**src/rtl/vga_dither_sequencer.sv**
```systemverilog
// Purpose : raster timing + framebuffer read sequencing around external R/G/B dither engines, sync aligned to colour.
// Latency : 2 clk from framebuffer address/read strobe to vga_rgb; hsync/vsync/frame_start share that delay.
// Backpressure: none; one pixel per clock, the RAM must answer every read one clock later.
//
// Ports:
//   clk, rst          pixel clock, synchronous active-low reset
//   dither_on         dithered (1) or truncated (0) colour, taken once per frame
//   fb_addr/fb_rd     linear raster-order read address and strobe; fb_data returns one clock later
//   dith_in/dith_out  colour to / from the three combinational dither engines
//   dith_visible      engine qualifier, low during every blanking interval (clears engine error)
//   dith_rst          active-high engine reset, held one clock past reset release
//   vga_rgb, hsync, vsync, frame_start   registered DAC/pin outputs
// Optional feature: define DITHER_TESTPAT_EN to add input test_pat, which replaces framebuffer
// data with a horizontal grey ramp for the whole frame (selected at the frame boundary).

module vga_dither_sequencer #(
    parameter int   H_VIS    = 640,
    parameter int   H_FP     = 16,
    parameter int   H_SYNC   = 96,
    parameter int   H_BP     = 48,
    parameter int   V_VIS    = 480,
    parameter int   V_FP     = 10,
    parameter int   V_SYNC   = 2,
    parameter int   V_BP     = 33,
    parameter logic SYNC_POL = 1'b0,
    parameter int   AW       = 19
) (
    input  logic          clk,
    input  logic          rst,
    input  logic          dither_on,
`ifdef DITHER_TESTPAT_EN
    input  logic          test_pat,
`endif
    output logic [AW-1:0] fb_addr,
    output logic          fb_rd,
    input  logic [23:0]   fb_data,
    output logic [23:0]   dith_in,
    output logic          dith_visible,
    output logic          dith_rst,
    input  logic [23:0]   dith_out,
    output logic [23:0]   vga_rgb,
    output logic          hsync,
    output logic          vsync,
    output logic          frame_start
);

    localparam int H_TOT = H_VIS + H_FP + H_SYNC + H_BP;
    localparam int V_TOT = V_VIS + V_FP + V_SYNC + V_BP;
    localparam int HW    = $clog2(H_TOT);
    localparam int VW    = $clog2(V_TOT);

    localparam logic [HW-1:0] H_MAX    = HW'(H_TOT - 1);
    localparam logic [HW-1:0] H_VIS_C  = HW'(H_VIS);
    localparam logic [HW-1:0] HS_BEG   = HW'(H_VIS + H_FP);
    localparam logic [HW-1:0] HS_END   = HW'(H_VIS + H_FP + H_SYNC);
    localparam logic [VW-1:0] V_MAX    = VW'(V_TOT - 1);
    localparam logic [VW-1:0] V_VIS_C  = VW'(V_VIS);
    localparam logic [VW-1:0] VS_BEG   = VW'(V_VIS + V_FP);
    localparam logic [VW-1:0] VS_END   = VW'(V_VIS + V_FP + V_SYNC);
    localparam logic [AW-1:0] ADDR_MAX = AW'(H_VIS * V_VIS - 1);

    typedef enum logic [1:0] {
        ST_ACTIVE  = 2'd0,
        ST_H_BLANK = 2'd1,
        ST_V_BLANK = 2'd2
    } raster_st_t;

    // ---------------- stage 0: raster counters and read issue ----------------
    raster_st_t    state_q, state_d;
    logic [HW-1:0] h_q, h_d;
    logic [VW-1:0] v_q, v_d;
    logic [AW-1:0] addr_q, addr_d;
    // run_q holds the raster at (0,0) for the first clock after reset release,
    // so fb_rd stays low while rst is asserted even though (0,0) is visible.
    logic          run_q;
    logic          act_s0;
    logic          rd_s0;
    logic          hs_s0;
    logic          vs_s0;
    logic          frame_s0;

    assign act_s0   = run_q && (state_q == ST_ACTIVE);
    assign frame_s0 = run_q && (h_q == '0) && (v_q == '0);
    assign hs_s0    = (h_q >= HS_BEG) && (h_q < HS_END);
    assign vs_s0    = (v_q >= VS_BEG) && (v_q < VS_END);

    // Per-frame mode bits, updated only at the frame boundary so a frame is never mixed.
    logic dith_on_q;

`ifdef DITHER_TESTPAT_EN
    logic       tp_q;
    logic       tp_s0;
    logic       tp_d1_q;
    logic [7:0] hlo_d1_q;

    // Pixel (0,0) already belongs to the new frame, so it sees the incoming test_pat value.
    assign tp_s0 = frame_s0 ? test_pat : tp_q;
    assign rd_s0 = act_s0 && !tp_s0;
`else
    assign rd_s0 = act_s0;
`endif

    assign fb_rd   = rd_s0;
    assign fb_addr = addr_q;

    always_comb begin
        h_d     = h_q;
        v_d     = v_q;
        addr_d  = addr_q;
        state_d = state_q;
        if (run_q) begin
            if (h_q == H_MAX) begin
                h_d = '0;
                v_d = (v_q == V_MAX) ? '0 : v_q + 1'b1;
            end else begin
                h_d = h_q + 1'b1;
            end
            // The address advances on visible pixels even in test-pattern frames so the
            // next framebuffer frame still starts at address 0.
            if (act_s0) begin
                addr_d = (addr_q == ADDR_MAX) ? '0 : addr_q + 1'b1;
            end
            if (v_d >= V_VIS_C) begin
                state_d = ST_V_BLANK;
            end else if (h_d >= H_VIS_C) begin
                state_d = ST_H_BLANK;
            end else begin
                state_d = ST_ACTIVE;
            end
        end
    end

    always_ff @(posedge clk) begin
        if (!rst) begin
            state_q <= ST_ACTIVE;
            h_q     <= '0;
            v_q     <= '0;
            addr_q  <= '0;
            run_q   <= 1'b0;
        end else begin
            state_q <= state_d;
            h_q     <= h_d;
            v_q     <= v_d;
            addr_q  <= addr_d;
            run_q   <= 1'b1;
        end
    end

    // ---------------- stage 1: engine feed ----------------
    logic vis_d1_q;
    logic hs_d1_q;
    logic vs_d1_q;
    logic fs_d1_q;
    logic dith_rst_q;

    always_ff @(posedge clk) begin
        if (!rst) begin
            vis_d1_q   <= 1'b0;
            hs_d1_q    <= ~SYNC_POL;
            vs_d1_q    <= ~SYNC_POL;
            fs_d1_q    <= 1'b0;
            dith_on_q  <= 1'b0;
            dith_rst_q <= 1'b1;
        end else begin
            vis_d1_q   <= act_s0;
            hs_d1_q    <= hs_s0 ? SYNC_POL : ~SYNC_POL;
            vs_d1_q    <= vs_s0 ? SYNC_POL : ~SYNC_POL;
            fs_d1_q    <= frame_s0;
            // Registered from ~run_q: releases one clock after the raster starts, just as
            // the first pixel reaches the engines.
            dith_rst_q <= ~run_q;
            if (frame_s0) begin
                dith_on_q <= dither_on;
            end
        end
    end

`ifdef DITHER_TESTPAT_EN
    always_ff @(posedge clk) begin
        if (!rst) begin
            tp_q     <= 1'b0;
            tp_d1_q  <= 1'b0;
            hlo_d1_q <= '0;
        end else begin
            tp_q     <= tp_s0;
            tp_d1_q  <= tp_s0;
            hlo_d1_q <= 8'(h_q);
        end
    end

    assign dith_in = !vis_d1_q ? 24'h0 :
                     tp_d1_q   ? {3{hlo_d1_q}} : fb_data;
`else
    assign dith_in = vis_d1_q ? fb_data : 24'h0;
`endif

    assign dith_visible = vis_d1_q;
    assign dith_rst     = dith_rst_q;

    // ---------------- stage 2: colour select and output registers ----------------
    logic [23:0] trunc_rgb;
    logic [23:0] rgb_d;
    logic [23:0] rgb_q;
    logic        hs_d2_q;
    logic        vs_d2_q;
    logic        fs_d2_q;

    assign trunc_rgb = {dith_in[23:20], 4'h0, dith_in[15:12], 4'h0, dith_in[7:4], 4'h0};

    always_comb begin
        rgb_d = 24'h0;
        if (vis_d1_q) begin
            rgb_d = dith_on_q ? dith_out : trunc_rgb;
        end
    end

    always_ff @(posedge clk) begin
        if (!rst) begin
            rgb_q   <= 24'h0;
            hs_d2_q <= ~SYNC_POL;
            vs_d2_q <= ~SYNC_POL;
            fs_d2_q <= 1'b0;
        end else begin
            rgb_q   <= rgb_d;
            hs_d2_q <= hs_d1_q;
            vs_d2_q <= vs_d1_q;
            fs_d2_q <= fs_d1_q;
        end
    end

    assign vga_rgb     = rgb_q;
    assign hsync       = hs_d2_q;
    assign vsync       = vs_d2_q;
    assign frame_start = fs_d2_q;

endmodule

```
**config.mk**
```make
export PLATFORM = asap7
export DESIGN_NAME = vga_dither_sequencer
export DESIGN_NICKNAME = d
export VERILOG_FILES = /design/src/rtl/vga_dither_sequencer.sv
export SDC_FILE = /design/constraint.sdc
export NUM_CORES = 1
export LEC_CHECK = 0
export BUFFER_PORTS_ARGS = -buffer_cell BUFx2_ASAP7_75t_R
export CAP_MARGIN = 20
export CORE_ASPECT_RATIO = 1.4
export CORE_MARGIN = 1.5
export CORE_UTILIZATION = 31
export CORNER = WC
export CTS_CLUSTER_SIZE = 8
export DETAILED_ROUTE_END_ITERATION = 8
export GPL_TIMING_DRIVEN = 0
export SETUP_SLACK_MARGIN = 50.0
export SLEW_MARGIN = 20
export SYNTH_ARGS = -nofsm -noshare
export SYNTH_HDL_FRONTEND = slang
export SYNTH_SLANG_ARGS = --single-unit
export TNS_END_PERCENT = 5
```
**constraint.sdc**
```tcl
# times in ps, capacitances in fF
create_clock -name clk -period 1340 [get_ports clk]
set_input_delay 67 -clock clk [delete_from_list [all_inputs] [get_ports clk]]
set_output_delay 67 -clock clk [all_outputs]
set_load 1 [all_outputs]
```
==> impl_results.md, run 1 <==
* Sequential cell area at 21.9 µm²
* Hold path depth at 3
* First-pass GRT wire length at 1.77 mm
* Cts repair resizes at 0
* CP bufs+invs at 2
* Crit start category: flip-flop
* # fillers at 803
* Port Buffer Count at 123
* Largest stage delay, worst path at 110 ps
* Hold WC Path Type: in2reg
* Seq pwr share at 54.2%
* Worst r2r path cells at 8
* Root buf cell: BUFx4
* M4 WL post-DR at 98 µm
* Synthesized flop and latch total at 75
* VDD IR-drop max at 0.670 mV
* Slew Limit Fails at 0
* Largest net degree at the start of global routing at 14
* Multi-input combinational cell area at 23.6 µm²
* Comb pwr share at 12.6%
* Final Hold Viols at 0
* WL M2 at 445 µm
* Worst skew pair latency at 92 ps
* Clk buf depth at 2
* Worst reg2reg path startpoint: h_q[4]
* Antenna cells at 0
* Via count at 3729
* Final ANT Viol Nets at 0
* Hold path startpoint: dith_out[8]
* Avg WL per Cell at 1.67 µm
* DRC Markers at 0
* RR Endpoint: v_q[4]
* Avg Inst Size Synth at 0.125 µm²
* Via-to-Cell Ratio at 5.59
* Worst Path Required at 1411 ps
* Die area at 250 µm²
* Critical-path top delay cell: DFFHQNx1
* Final setup violation count at 0
* Area grow syn2layout at 29.4%
* CP dominant cell by count: OR5x1
* GP Congestion at 0.514
* Hold Path End: vga_rgb[8]
* FF-to-FF setup slack at 788 ps
* Final worst slack at 788 ps
* YS warnings at 1
* Grt ovf at 0
* Total GRT Usage at 5.42%
* CTS tree: done
* Top Ports at 124
* Rows at 55
* Levels on crit path at 8
* CP Class: reg2reg
* Die Y at 18.1 µm
* Post-CTS setup buffers at 0
* Crit-path leading delay family: simple AND/OR/NAND/NOR gates
* P_int at 74.1 µW
* PwrDens at 1520 nW/µm²
* Die W at 13.8 µm
* Worst-path maximum fanout at 10
* Share of total power in the clock network at 33.2%
* Leakage power total at 0.920 µW
* Minimum clock period at 552 ps
* Top sig layer: M5
* Arrival time worst endpoint at 623 ps
* Slew margin rel. at 71.2%
* Final TNS setup at 0 ps
* Clock skew at 6.44 ps
* CP Cell Sequence: OR5x1 -> OR5x1 -> BUFx6f -> OR2x6 -> BUFx12f -> OR5x1 -> NAND2x1 -> AND3x2
* Post-synth net total at 455
* CP endpoint kind: flip-flop
* Synth Instances at 404
* Fmax at 1810 MHz
* Sw frac at 24.5%
* Slew at the pin closest to its max-slew limit at 92.1 ps
* Status: finished, final reports clean
* Vias in the first global route at 3589
* Initial Utilization at 31.6%
* M3 WL post-DR at 510 µm
* Area of the mapped netlist at 50.5 µm²
* Clk sink count at 75
* Placement Setup Slack at 792 ps
* Net Sw Power at 24.4 µW
* Number of H-tree levels at 3
* Library cells used by synthesis at 33
* 1st-iter DRT viols at 48
* CTS Buf Count at 9
* Clock transition at path regs at 38 ps
* Total Wirelength at 1.11 mm
* Fin crit share at 41.2%
* Share of layout cells above drive strength 1 at 51.3%
* First-pass DRT Iterations at 2
* Nets at 603
* Register area share after synthesis at 43.3%
* DP HPWL at 896 µm
* Core area at 160 µm²
* RSZ-0062 raised after global routing: no
* Maxcap violations at 0
==> placed cells by master (no fill, tap or decap), types with 5 or more instances in the layout <==
cell type	Yosys	routed
OA21x2	9	9
AND3x1	39	39
OR3x1	16	16
XOR2x2	5	5
DFFHQNx1	75	75
XNOR2x2	8	8
OR4x1	12	12
INVx1	62	62
AO21x1	14	14
OR5x1	9	9
OR2x2	7	7
NAND2x1	23	23
BUFx2	23	161
AND2x2	64	64
OAI21x1	7	7
BUFx4	0	9
==> metrics by stage <==
stage                     std cells  hold slack, ps  instance area (µm²)  total power, µW  utilization [%]
final                           667            22.1                 65.3             99.4             40.9
after global routing            667            15.0                 65.3              103             40.9
after CTS                       667            18.4                 65.3              101             40.9
after detailed placement        637            67.8                 62.7             68.2             39.3
after global placement          637            68.0                 62.7             68.1             39.3
after floorplan                 404            51.0                 50.5             63.5                -
==> per-layer routing <==
| metal | GRT usage (%) | vias to the layer above |
|---|---|---|
| M5 | 2.46 | 0 |
| M1 | - | 1597 |
| M2 | 11.6 | 1884 |
| M4 | 2.16 | 54 |
| M3 | 10.4 | 194 |
| M7 | 0 | - |
| M6 | 0 | 0 |
==> registers in the layout, summed over array words and instances, names as in the netlist, 2 cells and up <==
signal,flops
h_q,10
state_q,2
vga_rgb,24
fb_addr,19
v_q,10
==> repair_timing <==
item | 4_1_cts | 5_1_grt
hold buffers | 14 | 0
setup endpoints to repair | 0 | 0
endpoints found under the hold margin | 13 | 0
==> power groups by stage <==
stage / logic [µW] / clock network, µW / registers, µW
after detailed placement: 12.2 / 0 / 56.0
after CTS: 12.8 / 33.9 / 53.8
after floorplan: 7.60 / 0 / 55.9
final: 12.5 / 33.0 / 53.9
after global routing: 13.3 / 35.4 / 53.9
after global placement: 12.1 / 0 / 56.0
==> cells by family after synthesis <==
group	after synthesis	share of synthesized area, %
flip-flops	75	43.3
XOR/XNOR	14	4.47
AO/OA/AOI/OAI	36	7.30
AND/OR/NAND/NOR	190	35.0
buffers and inverters	89	9.90
==> cells in the mapped netlist, drive strengths merged <==
| cell type | n | area [µm²] |
|---|---|---|
| INV | 62 | 2.71 |
| AO21 | 14 | 1.22 |
| OA211 | 4 | 0.467 |
| AND2 | 64 | 5.60 |
| NAND2 | 23 | 2.01 |
| OAI21 | 7 | 0.816 |
| OR4 | 16 | 1.69 |
| AOI21 | 1 | 0.117 |
| OAI22 | 1 | 0.146 |
| NAND3 | 1 | 0.160 |
| XOR2 | 5 | 0.802 |
| AND5 | 1 | 0.117 |
| NOR2 | 3 | 0.262 |
| XNOR2 | 9 | 1.46 |
| OR2 | 8 | 0.787 |
| OR3 | 16 | 1.40 |
| BUF | 27 | 2.29 |
| OA21 | 9 | 0.919 |
| AND3 | 40 | 3.51 |
| OR5 | 10 | 1.18 |
| NOR3 | 2 | 0.321 |
| AND4 | 6 | 0.642 |
| DFFHQN | 75 | 21.9 |
==> cell type report <==
type	instances	share of cell area, %
Multi-Input combinational cell	240	36.2
Timing Repair Buffer	137	15.3
Buffer	27	3.50
Sequential cell	75	33.5
Clock inverter	5	0.669
Clock buffer	11	1.83
Inverter	62	4.15
Tap cell	110	4.91
==> how the worst max path moves through the flow <==
stage          startpoint      to  slack, ps
2_1_floorplan      h_q[4]  v_q[8]        810
3_3_place_gp       h_q[4]  v_q[4]        794
4_1_cts            h_q[4]  v_q[8]        788
5_1_grt            h_q[4]  v_q[4]        778
3_5_place_dp       h_q[4]  v_q[8]        792
6_report           h_q[4]  v_q[4]        788
==> worst min-delay path: cells and delay by family <==
family | cells | cell delay (ps)
buffers and inverters | 2 | 49
AND/OR/NAND/NOR | 1 | 22
Note: power is estimated with default switching activity, not from simulation.
==> run 2: changes to the inputs <==
==> constraint.sdc (replaced) <==
# times in ps, capacitances in fF
create_clock -name clk -period 470 [get_ports clk]
set_input_delay 23.5 -clock clk [delete_from_list [all_inputs] [get_ports clk]]
set_output_delay 23.5 -clock clk [all_outputs]
set_load 1 [all_outputs]
==> run 2 against run 1 <==
Compared with the run above:
- the run now ends with setup timing unresolved
- worst hold slack lost 15 ps
- fmax grew 9.0%
- design area grew 5.7%
- worst setup slack got worse by 820 ps
- cell count increased by 6.6%
- wire length grew 4.3%
- highest routed layer unchanged
==> impl_results.md, run 2 (synthesis gave the netlist of run 1 again) <==
* DP HPWL at 903 µm (+0.76%)
* RSZ-0062 raised after global routing: yes
* Slew margin rel. at 70.5% (-0.73 points)
* Largest net degree at the start of global routing at 14 (unchanged)
* Leakage power total at 0.982 µW (+6.7%)
* Grt ovf at 0 (unchanged)
* CTS tree: done
* DRC Markers at 0 (unchanged)
* Root buf cell: BUFx4
* Multi-input combinational cell area at 23.6 µm² (unchanged)
* Worst-path maximum fanout at 10 (unchanged)
* Crit start category: flip-flop
* Placed insts at 637 (unchanged)
* Seq pwr share at 50.6% (-3.6 points)
* Most common cell after layout, fill and taps aside: BUFx2
* VDD IR-drop max at 2.44 mV (+260%)
* First-pass DRT Iterations at 3 (+1)
* CP Class: reg2reg
* Top Ports at 124 (unchanged)
* First-pass GRT wire length at 1.90 mm (+7.4%)
* Sequential cell area at 21.9 µm² (unchanged)
* Sw frac at 23.3% (-1.2 points)
* GP Congestion at 0.524 (+2.1%)
* Area grow syn2layout at 36.7%
* FF-to-FF setup slack at -37 ps (-824 ps)
* # fillers at 807 (+0.50%)
* Clk sink count at 75 (unchanged)
* Die Y at 18.1 µm (unchanged)
* Comb pwr share at 13.2% (+0.6 points)
* Initial Utilization at 31.6% (unchanged)
* Hold WC Path Type: in2reg
* Crit-path leading delay family: simple AND/OR/NAND/NOR gates
* Final Non-Filler Cells at 711 (+6.6%)
* Final Hold Viols at 0 (unchanged)
* Final ANT Viol Nets at 0 (unchanged)
* Origin of the worst setup path: h_q[3]
* Arrival time worst endpoint at 578 ps (-45 ps)
* P_int at 230 µW (+210%)
* Fin crit share at 108% (+67 points)
* Avg WL per Cell at 1.63 µm (-2.1%)
* Total Wirelength at 1.16 mm (+4.3%)
* Slew Limit Fails at 0 (unchanged)
* Hold Path End: vga_rgb[19]
* PwrDens at 4370 nW/µm² (+190%)
* CP dominant cell by count: OR5x1
* Most frequent cells in the layout: BUFx2 (201), DFFHQNx1 (75), AND2x2 (64), INVx1 (62), AND3x1 (39)
* Critical-path top delay cell: OR5x1
* Port Buffer Count at 123 (unchanged)
* CP Cell Sequence: OR5x1 -> OR5x1 -> BUFx6f -> OR2x6 -> BUFx12f -> OR5x1 -> NAND2x1 -> AND3x2
* Rows at 55 (unchanged)
* CP bufs+invs at 2 (unchanged)
* Maxcap violations at 0 (unchanged)
* 1st-iter DRT viols at 59 (+23%)
* Antenna cells at 0 (unchanged)
* Hold path depth at 4 (+1)
* Core area at 160 µm² (unchanged)
* Vias in the first global route at 3879 (+8.1%)
* Status: finished with violations
* Worst reg2reg path startpoint: h_q[3]
* Hold path startpoint: dith_out[19]
* Final setup violation count at 9 (+9)
* Clk buf depth at 2 (unchanged)
* Slew at the pin closest to its max-slew limit at 94.4 ps (+2.33 ps)
* RR Endpoint: v_q[4]
* Via-to-Cell Ratio at 5.60 (+0.25%)
* Share of total power in the clock network at 36.2% (+3.0 points)
* Via count at 3985 (+6.9%)
* Max reg flops at 24 (unchanged)
* Clock skew at 7.08 ps (+0.646 ps)
* Largest stage delay, worst path at 88 ps (-22 ps)
* Clock transition at path regs at 36 ps (-2 ps)
* CTS Buf Count at 9 (unchanged)
* Minimum clock period at 507 ps (-45.6 ps)
* Net Sw Power at 70.3 µW (+190%)
* Worst r2r path cells at 8 (unchanged)
* Total GRT Usage at 5.77% (+0.35 points)
* Die W at 13.8 µm (unchanged)
* Nets at 647 (+7.3%)
* Number of H-tree levels at 3 (unchanged)
* Fmax at 1970 MHz (+9.0%)
* Failing checks: setup timing
* Worst skew pair latency at 93 ps (about the same)
* WHS at 6.73 ps (-15.3 ps)
* Final worst slack at -36.5 ps (-824 ps)
* CP endpoint kind: flip-flop
* Die area at 250 µm² (unchanged)
* Worst Path Required at 541 ps (-869 ps)
* Share of layout cells above drive strength 1 at 54.9% (+3.6 points)
-- run 2: power groups by stage --
stage / Sequential (µW) / Combinational, µW / Clock [µW]
final: 153 / 39.8 / 109
after global routing: 153 / 42.4 / 117
after CTS: 153 / 39.5 / 112
after detailed placement: 159 / 33.5 / 0
after global placement: 159 / 33.3 / 0
after floorplan: 159 / 20.7 / 0
-- run 2: routing by layer --
layer  track usage [%]  vias up  wire, µm
M1                   -     1685         -
M2                12.2     2031       458
M3                11.8      208       564
M4                1.89       61        86
M5                2.31        0        53
M6                   0        0         0
M7                   0        -         0
-- run 2: area by class of cell --
| class | count | area share, % |
|---|---|---|
| inverter | 62 | 3.93 |
| clock inverter | 4 | 0.507 |
| buffer | 27 | 3.48 |
| clock buffer | 12 | 2.36 |
| multi-input combinational | 240 | 34.2 |
| sequential | 75 | 31.7 |
| tap | 110 | 4.64 |
| timing repair buffer | 181 | 19.2 |
-- run 2: worst reg2reg max path: stages (launching register included) --
cell,delay [ps]
DFFHQNx1,85
OR5x1,88
OR5x1,75
BUFx6f,37
OR2x6,44
BUFx12f,29
OR5x1,65
NAND2x1,21
AND3x2,43
-- run 2: stage by stage --
step                utilization, %  total power [µW]  setup TNS (ps)  setup WS (ps)  area [µm²]
floorplan                        -               180            -243          -33.5        50.5
global placement              39.3               193            -440          -54.8        62.7
detailed placement            39.3               193            -462          -56.4        62.7
CTS                           42.9               304            -186          -34.4        68.4
global route                  43.3               312            -286          -43.5        69.1
finish                        43.3               302            -190          -36.5        69.1
-- run 2: worst max-delay path by stage --
stage               cells after the start  slack [ps]      to
finish                                  8         -37  v_q[4]
global route                            8         -44  v_q[4]
global placement                        8         -55  v_q[4]
CTS                                     8         -34  v_q[4]
detailed placement                      8         -56  v_q[4]
floorplan                               7         -33  v_q[8]
-- run 2: repair_timing --
item,4_1_cts,5_1_grt
gates cloned,0,0
setup buffers,11,0
setup endpoints to repair,22,23
gates resized for setup,5,2
endpoints found under the hold margin,25,8
hold buffers,39,8
pin swaps,27,16
